[src/rtl/servo_move_sequencer_if.sv]
// Requester / observer bundle for the door servo sequencer.
// The master side drives move requests; the slave side is the sequencer.
interface servo_move_sequencer_if #(
  parameter int unsigned PW_W = 20
);
  logic            alarm_req;
  logic [3:0]      alarm_pos;
  logic            alarm_ack;
  logic            key_req;
  logic [3:0]      key_pos;
  logic            key_ack;
  logic            busy;
  logic            done;
  logic            owner;
  logic [PW_W-1:0] pw_cur;
  logic            servo;

  modport master (
    output alarm_req, alarm_pos, key_req, key_pos,
    input  alarm_ack, key_ack, busy, done, owner, pw_cur, servo
  );

  modport slave (
    input  alarm_req, alarm_pos, key_req, key_pos,
    output alarm_ack, key_ack, busy, done, owner, pw_cur, servo
  );
endinterface

[src/rtl/servo_move_sequencer.sv]
// Door servo move sequencer: arbitrates alarm (high priority) and keypad
// move requests, slews the pulse width toward the target by a bounded step
// per PWM frame, holds for a settle period, and generates the servo PWM.
module servo_move_sequencer #(
  parameter int unsigned FRAME_CYCLES  = 1_000_000,
  parameter int unsigned PW_MIN        = 20_000,
  parameter int unsigned POS_STEP      = 10_000,
  parameter int unsigned SLEW_STEP     = 2_000,
  parameter int unsigned SETTLE_FRAMES = 25,
  parameter int unsigned PW_W          = 20
) (
  input logic                   clk,
  input logic                   rst,
  servo_move_sequencer_if.slave bus
);

  localparam logic [1:0] StIdle   = 2'd0;
  localparam logic [1:0] StMove   = 2'd1;
  localparam logic [1:0] StSettle = 2'd2;

  localparam logic [PW_W-1:0] FrameLast  = PW_W'(FRAME_CYCLES - 1);
  localparam logic [PW_W-1:0] SlewStep   = PW_W'(SLEW_STEP);
  localparam logic [PW_W-1:0] SettleLast = PW_W'(SETTLE_FRAMES - 1);
  localparam logic [PW_W-1:0] PwMin      = PW_W'(PW_MIN);

  // Index to pulse width; indices above 10 clamp to the 180 degree end stop.
  function automatic logic [PW_W-1:0] pos_to_pw(input logic [3:0] idx);
    logic [3:0] idx_c;
    idx_c = (idx > 4'd10) ? 4'd10 : idx;
    return PW_W'(PW_MIN + POS_STEP * 32'(idx_c));
  endfunction

  logic [1:0]      state_q, state_d;
  logic [PW_W-1:0] frame_cnt_q, frame_cnt_d;
  logic [PW_W-1:0] pw_cur_q, pw_cur_d;
  logic [PW_W-1:0] pw_tgt_q, pw_tgt_d;
  logic [PW_W-1:0] settle_cnt_q, settle_cnt_d;
  logic            owner_q, owner_d;
  logic            alarm_ack_q, alarm_ack_d;
  logic            key_ack_q, key_ack_d;
  logic            done_q, done_d;
  logic            busy_q;
  logic            servo_q, servo_d;

  logic                   boundary;
  logic                   preempt;
  logic signed [PW_W:0]   diff;
  logic        [PW_W:0]   diff_mag;
  logic                   within_step;

  assign boundary = (frame_cnt_q == FrameLast);
  // Only a keypad-owned move can be taken over, and only by the alarm.
  assign preempt  = (state_q != StIdle) && !owner_q && bus.alarm_req;

  // Signed distance to target and whether the final step lands on it.
  always_comb begin
    diff        = $signed({1'b0, pw_tgt_q}) - $signed({1'b0, pw_cur_q});
    diff_mag    = diff[PW_W] ? -diff : diff;
    within_step = (diff_mag <= {1'b0, SlewStep});
  end

  // Next-state: arbitration, preemption, slewing and settle timing.
  always_comb begin
    state_d      = state_q;
    pw_cur_d     = pw_cur_q;
    pw_tgt_d     = pw_tgt_q;
    settle_cnt_d = settle_cnt_q;
    owner_d      = owner_q;
    alarm_ack_d  = 1'b0;
    key_ack_d    = 1'b0;
    done_d       = 1'b0;
    frame_cnt_d  = boundary ? '0 : frame_cnt_q + 1'b1;
    servo_d      = (frame_cnt_q < pw_cur_q);

    if (preempt) begin
      // Any boundary update this cycle is dropped; new target applies next frame.
      pw_tgt_d     = pos_to_pw(bus.alarm_pos);
      owner_d      = 1'b1;
      alarm_ack_d  = 1'b1;
      settle_cnt_d = '0;
      state_d      = StMove;
    end else begin
      case (state_q)
        StIdle: begin
          if (bus.alarm_req) begin
            pw_tgt_d     = pos_to_pw(bus.alarm_pos);
            owner_d      = 1'b1;
            alarm_ack_d  = 1'b1;
            settle_cnt_d = '0;
            state_d      = StMove;
          end else if (bus.key_req) begin
            pw_tgt_d     = pos_to_pw(bus.key_pos);
            owner_d      = 1'b0;
            key_ack_d    = 1'b1;
            settle_cnt_d = '0;
            state_d      = StMove;
          end
        end
        StMove: begin
          if (boundary) begin
            if (within_step) begin
              pw_cur_d     = pw_tgt_q;
              settle_cnt_d = '0;
              state_d      = StSettle;
            end else if (diff[PW_W]) begin
              pw_cur_d = pw_cur_q - SlewStep;
            end else begin
              pw_cur_d = pw_cur_q + SlewStep;
            end
          end
        end
        StSettle: begin
          if (boundary) begin
            if (settle_cnt_q == SettleLast) begin
              done_d  = 1'b1;
              state_d = StIdle;
            end else begin
              settle_cnt_d = settle_cnt_q + 1'b1;
            end
          end
        end
        default: state_d = StIdle;
      endcase
    end
  end

  // State and output registers with synchronous reset.
  always_ff @(posedge clk) begin
    if (rst) begin
      state_q      <= StIdle;
      frame_cnt_q  <= '0;
      pw_cur_q     <= PwMin;
      pw_tgt_q     <= PwMin;
      settle_cnt_q <= '0;
      owner_q      <= 1'b0;
      alarm_ack_q  <= 1'b0;
      key_ack_q    <= 1'b0;
      done_q       <= 1'b0;
      busy_q       <= 1'b0;
      servo_q      <= 1'b0;
    end else begin
      state_q      <= state_d;
      frame_cnt_q  <= frame_cnt_d;
      pw_cur_q     <= pw_cur_d;
      pw_tgt_q     <= pw_tgt_d;
      settle_cnt_q <= settle_cnt_d;
      owner_q      <= owner_d;
      alarm_ack_q  <= alarm_ack_d;
      key_ack_q    <= key_ack_d;
      done_q       <= done_d;
      busy_q       <= (state_d != StIdle);
      servo_q      <= servo_d;
    end
  end

  assign bus.alarm_ack = alarm_ack_q;
  assign bus.key_ack   = key_ack_q;
  assign bus.busy      = busy_q;
  assign bus.done      = done_q;
  assign bus.owner     = owner_q;
  assign bus.pw_cur    = pw_cur_q;
  assign bus.servo     = servo_q;

endmodule

[src/flat_wrapper.sv]
// flat-port wrapper written by rule: the top's interface ports become plain ports
module servo_move_sequencer_flat 
#(
  parameter int unsigned FRAME_CYCLES  = 1_000_000,
  parameter int unsigned PW_MIN        = 20_000,
  parameter int unsigned POS_STEP      = 10_000,
  parameter int unsigned SLEW_STEP     = 2_000,
  parameter int unsigned SETTLE_FRAMES = 25,
  parameter int unsigned PW_W          = 20
)
  (clk, rst, bus_alarm_req, bus_alarm_pos, bus_key_req, bus_key_pos, bus_alarm_ack, bus_key_ack, bus_busy, bus_done, bus_owner, bus_pw_cur, bus_servo);
  servo_move_sequencer_if #(.PW_W(PW_W)) bus_i ();
  input logic clk;
  input logic rst;
  input wire logic [$bits(bus_i.alarm_req)-1:0] bus_alarm_req;
  input wire logic [$bits(bus_i.alarm_pos)-1:0] bus_alarm_pos;
  input wire logic [$bits(bus_i.key_req)-1:0] bus_key_req;
  input wire logic [$bits(bus_i.key_pos)-1:0] bus_key_pos;
  output wire logic [$bits(bus_i.alarm_ack)-1:0] bus_alarm_ack;
  output wire logic [$bits(bus_i.key_ack)-1:0] bus_key_ack;
  output wire logic [$bits(bus_i.busy)-1:0] bus_busy;
  output wire logic [$bits(bus_i.done)-1:0] bus_done;
  output wire logic [$bits(bus_i.owner)-1:0] bus_owner;
  output wire logic [$bits(bus_i.pw_cur)-1:0] bus_pw_cur;
  output wire logic [$bits(bus_i.servo)-1:0] bus_servo;
  assign bus_i.alarm_req = bus_alarm_req;
  assign bus_i.alarm_pos = bus_alarm_pos;
  assign bus_i.key_req = bus_key_req;
  assign bus_i.key_pos = bus_key_pos;
  assign bus_alarm_ack = bus_i.alarm_ack;
  assign bus_key_ack = bus_i.key_ack;
  assign bus_busy = bus_i.busy;
  assign bus_done = bus_i.done;
  assign bus_owner = bus_i.owner;
  assign bus_pw_cur = bus_i.pw_cur;
  assign bus_servo = bus_i.servo;
  servo_move_sequencer #(.FRAME_CYCLES(FRAME_CYCLES), .PW_MIN(PW_MIN), .POS_STEP(POS_STEP), .SLEW_STEP(SLEW_STEP), .SETTLE_FRAMES(SETTLE_FRAMES), .PW_W(PW_W)) u_core (.clk(clk), .rst(rst), .bus(bus_i));
endmodule
[config.mk]
export PLATFORM = asap7
export DESIGN_NAME = servo_move_sequencer_flat
export DESIGN_NICKNAME = d
export VERILOG_FILES = /design/src/rtl/servo_move_sequencer_if.sv /design/src/rtl/servo_move_sequencer.sv /design/src/flat_wrapper.sv
export SDC_FILE = /design/constraint.sdc
export NUM_CORES = 1
export LEC_CHECK = 0
export BUFFER_PORTS_ARGS = -buffer_cell BUFx2_ASAP7_75t_R
export CAP_MARGIN = 20
export CORE_ASPECT_RATIO = 0.8
export CORE_MARGIN = 1.2
export CORE_UTILIZATION = 62
export CORNER = BC
export CTS_BUF_LIST = BUFx16f_ASAP7_75t_R
export DETAILED_ROUTE_END_ITERATION = 10
export PLACE_DENSITY = 0.83
export SYNTH_ARGS = -nofsm -noshare
export SYNTH_HDL_FRONTEND = slang
export SYNTH_SLANG_ARGS = --single-unit
[constraint.sdc]
# times in ps, capacitances in fF
create_clock -name clk -period 1450 [get_ports clk]
set_clock_uncertainty 10 [all_clocks]
set_input_delay 0 -clock clk [delete_from_list [all_inputs] [get_ports clk]]
set_output_delay 0 -clock clk [all_outputs]
set_load 1 [all_outputs]
; Word level (Yosys, flattened, before mapping)
; Index checks and enable logic that the tools add are counted.
[word_totals]
word_cells = 87
out_inout_bits = 26
input_bits = 12
reg_bits = 88
[op_classes]
eq_ne = 9
mul = 2
add_sub_neg = 8
n_reduce_logical = 16
order_cmp = 4
muxes = 33
bitwise_logic = 4
[ops]
columns = op, n
row1 = $mux W20, 12
row2 = $pmux W20 S3, 1
row3 = $add A20 B1 Y20 const B, 2
row4 = $add A15 B18 Y19 const A, 2
row5 = $mul A10 B4 Y14 const A, 2
row6 = $le A21 B11 Y1 const B, 1
row7 = $mux W21, 1
row8 = $neg A21 Y21, 1
row9 = $sub A20 B20 Y21, 1
row10 = $add A20 B11 Y20 const B, 1
row11 = $eq A20 B20 Y1 const B, 1
row12 = $eq A20 B5 Y1 const B, 1
row13 = $lt A20 B20 Y1, 1
row14 = $sub A20 B11 Y20 const B, 1
row15 = $mux W2, 7
row16 = $mux W1, 9
row17 = $gt A4 B4 Y1 const B, 2
row18 = $mux W4, 2
row19 = $reduce_or A4 Y1, 2
row20 = $ne A2 B1 Y1 const B, 3
row21 = $pmux W2 S3, 1
row22 = $reduce_and A6 Y1, 1
row23 = $reduce_bool A2 Y1, 3
row24 = $reduce_bool A3 Y1, 2
row25 = 11 further kinds, 16

; Depth between registers and ports, before layout
; Gate-level depths: netlist (run 1).
[logic_depth]
depth_word = 9
depth_mapped = 20
ltp_nobuf = 17

; Least setup slack after synthesis (run 1)
; No wires, ideal clock.
[synth_timing]
path_type = register to register
from = register u_core.pw_tgt_q[8]
to = register u_core.pw_cur_q[19], in the netlist u_core.bus.pw_cur[19]
setup_slack_ps = 943.5
path_stages_with_launch = 20
setup_ps = 15.2
path_buffers = 2
arrival_time_ps = 481.4
t_required_ps = 1424.8
period_less_slack_ps = 506.5
path_cell_list = DFFHQNx1 > INVx2 > OA31x2 > OA31x2 > OA21x2 > BUFx4f > AO21x2 > AND2x2 > INVx2 > BUFx2 > FAx1 > FAx1 > OR4x1 > AND2x2 > AO21x1 > OAI21x1 > AO221x1 > AND4x1 > OA211x2 > AO21x1
[synth_between]
elab_chain_cells = 5
word_cells_on_any_way = 6
classes_between = add/sub (2) / order compare (1) / mux (3)
[synth_rtl]
columns = element, line
row1 = from (decl), servo_move_sequencer.sv:36  ; logic [PW_W-1:0] pw_tgt_q, pw_tgt_d;
row2 = from (signal assigned), servo_move_sequencer.sv:133  ; pw_tgt_q <= PwMin;
row3 = from (signal assigned), servo_move_sequencer.sv:145  ; pw_tgt_q <= pw_tgt_d;
row4 = $sub A20 B20 Y21 *, servo_move_sequencer.sv:57  ; diff = $signed({1'b0, pw_tgt_q}) - $signed({1'b0, pw_cur_q});
row5 = $neg A21 Y21, servo_move_sequencer.sv:58  ; diff_mag = diff[PW_W] ? -diff : diff;
row6 = $mux W21, servo_move_sequencer.sv:58
row7 = $le A21 B11 Y1, servo_move_sequencer.sv:59  ; within_step = (diff_mag <= {1'b0, SlewStep});
row8 = $mux W20 *, servo_move_sequencer.sv:101  ; if (within_step) begin
row9 = to (signal assigned), servo_move_sequencer.sv:132  ; pw_cur_q <= PwMin;
row10 = to (signal assigned), servo_move_sequencer.sv:144  ; pw_cur_q <= pw_cur_d;
row11 = to (decl), servo_move_sequencer.sv:35  ; logic [PW_W-1:0] pw_cur_q, pw_cur_d;
; Every way passes the cells marked *; elsewhere a longest branch is shown, timed or not.
; A chain may end at the register's enable or synchronous reset.

; Worst setup path after layout (run 1)
[layout_timing]
from = register u_core.pw_cur_q[11], in the netlist u_core.bus.pw_cur[11]
to = register u_core.pw_cur_q[19], in the netlist u_core.bus.pw_cur[19]
[layout_between]
elab_chain_cells = 5
word_cells_on_any_way = 8
classes_between = add/sub (4) / order compare (1) / mux (3)
[layout_rtl]
columns = element, line
row1 = $sub A20 B20 Y21, servo_move_sequencer.sv:57
row2 = $neg A21 Y21, servo_move_sequencer.sv:58
row3 = $mux W21, servo_move_sequencer.sv:58
row4 = $le A21 B11 Y1, servo_move_sequencer.sv:59
row5 = $mux W20 *, servo_move_sequencer.sv:101
; Marks and branches as above.

==> impl_metrics.py, run 1 <==
metrics = {
    "power": {
        "p_leak_nw": 69.4,
        "ir_drop_uv": 1270,
        "power.density_nw_per_um2": 2840,
    },
    "synth": {
        "syn_inst": 830,
        "avgSynthCellArea_um2": 0.118,
        "ys_warn_count": 1,
        "ys.flop_type": "DFFHQNx1",
        "async_flop_share": 0,
        "ys_seq_area_frac": 0.227,
        "synth-seq-cells": 76,
        "yosysUniqueCellTypes": 47,
        "syn_area_um2": 97.8,
    },
    "run": {
        "drv_cap": 0,
    },
    "worst_hold_path": {
        "min_path_cells": 4,
        "hp-start": "rst",
        "worstHoldPathType": "in2reg",
        "min_to": "u_core.settle_cnt_q[0]",
    },
    "cts": {
        "path_clk_slew_ps": 9,
        "cts_buffers": 9,
        "clk_latency_ps": 38,
        "clockBufferDepth": 2,
        "cts_tree": "built",
        "clockRootBuffer": "BUFx16f",
        "clock-sinks": 76,
        "clock_tree.htree_level_count": 3,
    },
    "timing": {
        "holdWs_ps": 5.13,
        "final_max_slew_viol_count": 0,
        "fmax_ghz": 1.71,
        "hold_viol_final": 0,
        "tightestPinTransition_ps": 171,
        "max_slew_margin": 0.465,
        "rsz0062_at_grt": "no",
        "setup-violations-final": 0,
        "fin_crit_ps": 585,
        "fin_setup_tns_ps": 0,
        "period_share": 0.403,
    },
    "detailed_routing": {
        "drc_errors": 0,
        "drt_pass1_iterations": 4,
        "wl_m4_um": 268,
        "ant_nets": 0,
        "wire_per_inst_um": 2.22,
        "vias": 7575,
        "viasPerCell": 8.28,
        "wl_um": 2030,
        "wl_m2_um": 742,
        "drt-initial-drc-count": 217,
        "wl_m3_um": 978,
    },
    "layout": {
        "final_core_util": 0.659,
        "layout-drive-gt1-share": 0.342,
        "diodes": 0,
        "synthToLayoutAreaGrowth_pct": 4.35,
        "layout_commonest_cell": "DFFHQNx1",
        "final_area_um2": 102,
        "final_nets": 842,
        "layout_common_cells": "DFFHQNx1 (76), INVx1 (75), AND3x1 (66), NAND2x1 (61), OR3x1 (59)",
    },
    "placement": {
        "dpl.hpwl_um": 1530,
        "gp_congestion": 0.629,
        "place_area_um2": 98.0,
        "port_buffers": 33,
    },
    "critical_path": {
        "ff2ff_path_depth": 17,
        "end_kind": "flop",
        "startpoint_type": "flop",
        "r2r-end": "u_core.bus.pw_cur[19]",
        "worstPathArrival_ps": 602,
        "timing_worst_setup_path_type": "reg2reg",
        "r2r-start": "u_core.bus.pw_cur[11]",
        "r2r_setup_slack_ps": 865,
        "crit_path_max_fanout": 20,
        "worstPathRequired_ps": 1467,
    },
    "floorplan": {
        "coreArea_um2": 155,
        "ioPinCount": 38,
        "initial_utilization": 0.632,
        "dieArea_um2": 224,
        "die_w_um": 16.4,
        "fp-row-count": 41,
        "die_h_um": 13.6,
    },
    "global_route": {
        "grt_pass1_vias": 6801,
        "grtUsageTotal": 0.110,
        "grt_max_degree": 34,
        "grt_first_pass_wirelength_um": 3210,
        "gr-total-overflow": 0,
    },
    "run_status": {
        "status": "completed",
    },
}
## cells by family after synthesis
kind of cell | share of synthesized area
xor+xnor | 0.0811
fa+ha+maj | 0.0163
simple gates | 0.321
compound gates | 0.272
buf+inv | 0.0829
flops | 0.227
other cells | 0.000447
## Yosys cell counts (all sizes together), types with 33 or more instances
cell	instances	area share
AO21	37	0.033
BUF	56	0.048
INV	76	0.034
AND2	40	0.036
OR3	59	0.053
OAI21	33	0.039
XNOR2	42	0.070
AND3	66	0.059
OA211	37	0.044
NAND2	61	0.055
DFFHQN	76	0.23
OA21	50	0.052
## metrics by stage
| step | power (W) | instances | worst slack, ps |
|---|---|---|---|
| global route | 0.000296 | 915 | 855 |
| finish | 0.000290 | 915 | 865 |
| global placement | 0.000189 | 892 | 887 |
| floorplan | 0.000185 | 833 | 943 |
| CTS | 0.000289 | 915 | 878 |
| detailed placement | 0.000190 | 892 | 876 |
## how the worst max path moves through the flow
stage,start,to,slack (ps),cells after the start
global route,u_core.bus.pw_cur[11],u_core.bus.pw_cur[19],855,17
finish,u_core.bus.pw_cur[11],u_core.bus.pw_cur[19],865,17
global placement,u_core.bus.pw_cur[11],u_core.bus.pw_cur[19],887,17
CTS,u_core.bus.pw_cur[11],u_core.bus.pw_cur[19],878,17
detailed placement,u_core.bus.pw_cur[11],u_core.bus.pw_cur[19],876,17
floorplan,u_core.pw_tgt_q[8],u_core.bus.pw_cur[19],943,19
## per-layer routing
layer,up-vias,GRT usage,share of wire
M1,2931,-,-
M3,559,0.220,0.48
M7,-,0,0
M6,0,0,0.00099
M4,47,0.0322,0.13
M5,4,0.0192,0.017
M2,4034,0.260,0.37
## power by group
group          leakage [nW]  internal [W]  switching [W]
registers              12.1     0.0000824     0.00000296
logic                  53.9     0.0000527      0.0000520
clock network          3.46     0.0000638      0.0000361
total                  69.4      0.000199      0.0000911
## worst max-delay path, stage by stage, from the launching register on
cell and delay, ps:
DFFHQNx1 67, XNOR2x2 38, AND2x2 19, AND2x2 19, AND3x1 32, AO21x2 38, AND2x2 40, INVx2 39
FAx1 52, FAx1 38, OR4x1 31, AND2x2 15, AO21x1 25, OAI21x1 16, AO221x1 33, AND4x1 23
OA211x2 19, AO21x1 11
## state kept, by name (all words and copies together) (netlist names)
register and flops:
u_core.settle_cnt_q 20, u_core.frame_cnt_q 20, u_core.bus.servo 1, u_core.bus.done 1, u_core.pw_tgt_q 12, u_core.bus.owner 1, u_core.bus.busy 1, u_core.bus.pw_cur 16
u_core.bus.alarm_ack 1, u_core.bus.key_ack 1, u_core.state_q 2
## repair_timing
item | in CTS | in global routing
setup buffers | 0 | 0
endpoints found under the hold margin | 7 | 0
hold buffers | 7 | 0
resized for setup | 0 | 0
## final cells by class
type                       count  area, um2
clock inverter                 6      0.350
tie                            4      0.175
clock buffer                  10       3.21
timing repair buffer          40       2.92
fill                         806       52.8
tap                           82       2.39
sequential                    76       22.2
inverter                      76       3.37
multi-input combinational    621       67.5
(Power assumes the default switching activity.)
==> run 2, diff against run 1 <==
- CORE_UTILIZATION: 62 -> 56
- PLACE_DENSITY: 0.83 -> 0.79
- clock period: 1450 -> 500 ps (I/O delays scaled with it)
==> impl_metrics.py, run 2 (same netlist as run 1, synthesis figures left out) <==
metrics = {
    "detailed_routing": {
        "drt_pass1_iterations": 4,
        "drc_errors": 0,
        "wl_m4_um": 272,
        "wl_m2_um": 789,
        "vias": 7786,
        "wl_um": 2150,
        "ant_nets": 0,
        "wire_per_inst_um": 2.30,
        "wl_m3_um": 1040,
        "viasPerCell": 8.34,
        "drt-initial-drc-count": 218,
    },
    "power": {
        "ir_drop_uv": 3550,
        "power.density_nw_per_um2": 8250,
        "p_leak_nw": 71.4,
    },
    "timing": {
        "period_share": 0.957,
        "holdWs_ps": 4.43,
        "hold_viol_final": 0,
        "max_slew_margin": 0.431,
        "rsz0062_at_grt": "no",
        "fin_setup_tns_ps": 0,
        "final_max_slew_viol_count": 0,
        "tightestPinTransition_ps": 182,
        "fin_crit_ps": 478,
        "setup-violations-final": 0,
        "fmax_ghz": 2.09,
    },
    "cts": {
        "clockRootBuffer": "BUFx16f",
        "clock_tree.htree_level_count": 3,
        "clk_latency_ps": 38,
        "cts_tree": "built",
        "cts_resized": 0,
        "cts_buffers": 9,
        "postCtsSetupRepairBufs": 0,
        "clockBufferDepth": 2,
        "clock-sinks": 76,
        "path_clk_slew_ps": 9,
    },
    "global_route": {
        "grtUsageTotal": 0.107,
        "grt_pass1_vias": 7094,
        "grt_max_degree": 34,
        "gr-total-overflow": 0,
        "grt_first_pass_wirelength_um": 3440,
    },
    "critical_path": {
        "worstPathArrival_ps": 497,
        "crit_path_start": "u_core.pw_tgt_q[8]",
        "crit_path_max_fanout": 10,
        "startpoint_type": "flop",
        "r2r-start": "u_core.pw_tgt_q[8]",
        "ff2ff_path_depth": 17,
        "timing_worst_setup_path_type": "reg2reg",
        "worstPathRequired_ps": 519,
        "end_kind": "flop",
    },
    "layout": {
        "final_nets": 857,
        "diodes": 0,
        "layout_commonest_cell": "DFFHQNx1",
        "layout-drive-gt1-share": 0.356,
        "layout_common_cells": "DFFHQNx1 (76), INVx1 (73), AND3x1 (66), NAND2x1 (61), OR3x1 (59)",
        "synthToLayoutAreaGrowth_pct": 5.90,
        "fin_cells": 934,
    },
    "floorplan": {
        "fp-row-count": 43,
        "die_h_um": 14.2,
        "ioPinCount": 38,
        "initial_utilization": 0.573,
        "coreArea_um2": 171,
        "dieArea_um2": 244,
        "die_w_um": 17.2,
    },
    "worst_hold_path": {
        "worstHoldPathType": "in2reg",
        "hp-start": "rst",
        "min_path_cells": 4,
    },
    "placement": {
        "dpl.hpwl_um": 1630,
        "port_buffers": 33,
        "gp_congestion": 0.624,
        "dp.cells": 911,
    },
    "run": {
        "drv_cap": 0,
    },
    "run_status": {
        "status": "completed",
    },
}
run 2: changes by cell type in the layout (fill, tap and decap cells not counted), sizes merged:
| cell | delta |
|---|---|
| BUF | +15 |
run 2: timing repair:
item                                    CTS  global route
hold endpoints to repair                  8             0
hold buffers                              7             0
endpoints found under the setup margin    0             0
run 2: power by group:
part	switching [W]	total, W	internal, W
clock	0.000109	0.000296	0.000187
sequential	0.00000792	0.000247	0.000239
combinational	0.000155	0.000312	0.000157
run 2: worst paths after layout:
path / to / slack, ps
max: u_core.bus.pw_cur[19] / 22
min reg2reg: u_core.settle_cnt_q[19] / 28
max reg2reg: u_core.bus.pw_cur[19] / 22
min: u_core.settle_cnt_q[0] / 4
run 2: cell type report:
cell class / count / area (um2)
multi-input cells: 621 / 67.5
fillers: 901 / 67.0
flip-flops and latches: 76 / 22.2
repair buffers: 55 / 4.23
inverters: 76 / 3.37
clock buffers: 10 / 3.21
well taps: 86 / 2.51
clock inverters: 6 / 0.437
tie cells: 4 / 0.175
run 2: through the flow:
stage / worst slack (ps) / instance area [um2] / total power [W] / util
final: 21.5 / 104 / 0.000855 / 0.607
after floorplan: 3.11 / 97.9 / 0.000537 / -
after global routing: 14.5 / 104 / 0.000875 / 0.607
after detailed placement: 25.2 / 99.4 / 0.000559 / 0.583
after global placement: 37.4 / 99.4 / 0.000555 / 0.583
after CTS: 22.6 / 104 / 0.000853 / 0.607
run 2: critical path, cell delays in order, from the launching register on:
cell,delay [ps]
DFFHQNx1,51
INVx2,24
OA31x2,36
OA31x2,28
OA21x2,30
AO21x2,19
AND2x2,18
INVx2,8
FAx1,38
FAx1,34
OR4x1,31
AND2x2,15
AO21x1,25
OAI21x1,16
AO221x1,31
AND4x1,23
OA211x2,19
AO21x1,11
run 2: layer usage:
layer,global-route usage,part of all wire,up-vias
M3,0.216,0.49,554
M2,0.248,0.37,4226
M6,0,0,0
M1,-,-,2958
M5,0.0210,0.020,0
M4,0.0330,0.13,48
M7,0,0,-
==> run 3, diff against run 2 <==
- CORE_MARGIN: 1.2 -> 0.75
- RECOVER_POWER: default -> 50
- REMOVE_ABC_BUFFERS: default -> 1
==> impl_metrics.py, run 3 (same netlist as run 1, synthesis figures left out) <==
metrics = {
    "cts": {
        "path_clk_slew_ps": 10,
        "clockBufferDepth": 2,
        "clockRootBuffer": "BUFx16f",
        "cts_tree": "built",
        "cts_buffers": 9,
        "cts_resized": 0,
        "hold_buffers": 6,
        "clock_tree.htree_level_count": 3,
        "clk_latency_ps": 40,
        "postCtsSetupRepairBufs": 0,
        "clock-sinks": 76,
    },
    "global_route": {
        "grtUsageTotal": 0.120,
        "gr-total-overflow": 0,
        "grt_max_degree": 33,
        "grt_pass1_vias": 7066,
        "grt_first_pass_wirelength_um": 3380,
    },
    "critical_path": {
        "startpoint_type": "flop",
        "crit_path_max_fanout": 10,
        "crit_end": "u_core.bus.pw_cur[19]",
        "r2r_setup_slack_ps": 20,
        "ff2ff_path_depth": 17,
        "r2r-start": "u_core.pw_tgt_q[8]",
        "timing_worst_setup_path_type": "reg2reg",
        "r2r-end": "u_core.bus.pw_cur[19]",
        "crit_path_start": "u_core.pw_tgt_q[8]",
        "worstPathRequired_ps": 519,
        "worstPathArrival_ps": 498,
        "end_kind": "flop",
    },
    "detailed_routing": {
        "wl_m3_um": 1050,
        "wl_m4_um": 275,
        "viasPerCell": 8.32,
        "drt_pass1_iterations": 4,
        "drt-initial-drc-count": 225,
        "wl_um": 2150,
        "wire_per_inst_um": 2.30,
        "vias": 7773,
        "ant_nets": 0,
        "drc_errors": 0,
        "wl_m2_um": 795,
    },
    "layout": {
        "synthToLayoutAreaGrowth_pct": 6.35,
        "layout_common_cells": "DFFHQNx1 (76), INVx1 (74), AND3x1 (66), NAND2x1 (61), OR3x1 (59)",
        "final_nets": 857,
        "layout_commonest_cell": "DFFHQNx1",
        "diodes": 0,
        "layout-drive-gt1-share": 0.355,
    },
    "timing": {
        "hold_viol_final": 0,
        "worst_slack_ps": 20.3,
        "fin_crit_ps": 480,
        "setup-violations-final": 0,
        "fmax_ghz": 2.08,
        "tightestPinTransition_ps": 96.2,
        "final_max_slew_viol_count": 0,
        "period_share": 0.959,
        "rsz0062_at_grt": "no",
        "fin_setup_tns_ps": 0,
        "max_slew_margin": 0.699,
    },
    "power": {
        "ir_drop_uv": 4460,
        "p_leak_nw": 71.3,
        "power.density_nw_per_um2": 8470,
    },
    "worst_hold_path": {
        "worstHoldPathType": "in2reg",
    },
    "placement": {
        "dpl.hpwl_um": 1610,
        "gp_congestion": 0.621,
        "port_buffers": 33,
        "pre_cts_slack_ps": 25.7,
    },
    "run": {
        "drv_cap": 0,
    },
    "floorplan": {
        "die_h_um": 13.3,
        "dieArea_um2": 217,
        "die_w_um": 16.3,
        "initial_utilization": 0.571,
        "coreArea_um2": 171,
        "ioPinCount": 38,
        "fp-row-count": 43,
    },
    "run_status": {
        "status": "completed",
    },
}
## run 3: layout make-up
cell class / instances / area [um2]
Timing Repair Buffer: 55 / 4.14
Multi-Input combinational cell: 621 / 67.5
Tap cell: 86 / 2.51
Clock inverter: 5 / 0.656
Sequential cell: 76 / 22.2
Fill cell: 850 / 67.2
Inverter: 76 / 3.35
Clock buffer: 11 / 3.53
Tie cell: 4 / 0.175
## run 3: worst max-delay path, stage by stage, from the launching register on
cell and delay, ps:
DFFHQNx1 51, INVx2 23, OA31x2 35, OA31x2 27, OA21x2 29, AO21x2 19, AND2x2 17, INVx2 8
FAx1 35, FAx1 38, OR4x1 31, AND2x2 14, AO21x1 25, OAI21x1 16, AO221x1 32, AND4x1 23
OA211x2 19, AO21x1 12
## run 3: how the worst min path moves through the flow
| stage | start | end | slack, ps | cells after the start |
|---|---|---|---|---|
| CTS | rst | u_core.bus.pw_cur[19] | 2 | 4 |
| global placement | bus_alarm_req | u_core.bus.alarm_ack | 23 | 2 |
| floorplan | rst | u_core.bus.owner | -14 | 1 |
| detailed placement | rst | u_core.bus.owner | 24 | 2 |
| finish | rst | u_core.bus.pw_cur[19] | 6 | 4 |
| global route | rst | u_core.bus.pw_cur[19] | 5 | 4 |
## run 3: stage by stage
stage          area [um2]  instances  utilization  hold WS (ps)  total power [W]
6_report              104        934        0.608          5.90         0.000881
5_1_grt               104        934        0.608          5.28         0.000898
4_1_cts               104        934        0.608          2.06         0.000877
3_5_place_dp         99.5        912        0.581          24.1         0.000559
3_3_place_gp         99.5        912        0.581          22.8         0.000555
2_1_floorplan        93.2        777            -         -13.7         0.000519
## run 3: where the power goes
group | internal, W | leakage [nW] | switching (W)
logic | 0.000157 | 55.3 | 0.000157
registers | 0.000238 | 12.1 | 0.00000763
clock network | 0.000205 | 3.93 | 0.000115
total | 0.000601 | 71.3 | 0.000280
## run 3: layer usage
layer  vias up  share of wire  track usage
M4          48           0.13       0.0372
M5           0          0.015       0.0177
M1        2959              -            -
M6           0              0            0
M3         600           0.49        0.238
M7           -              0            0
M2        4166           0.37        0.289
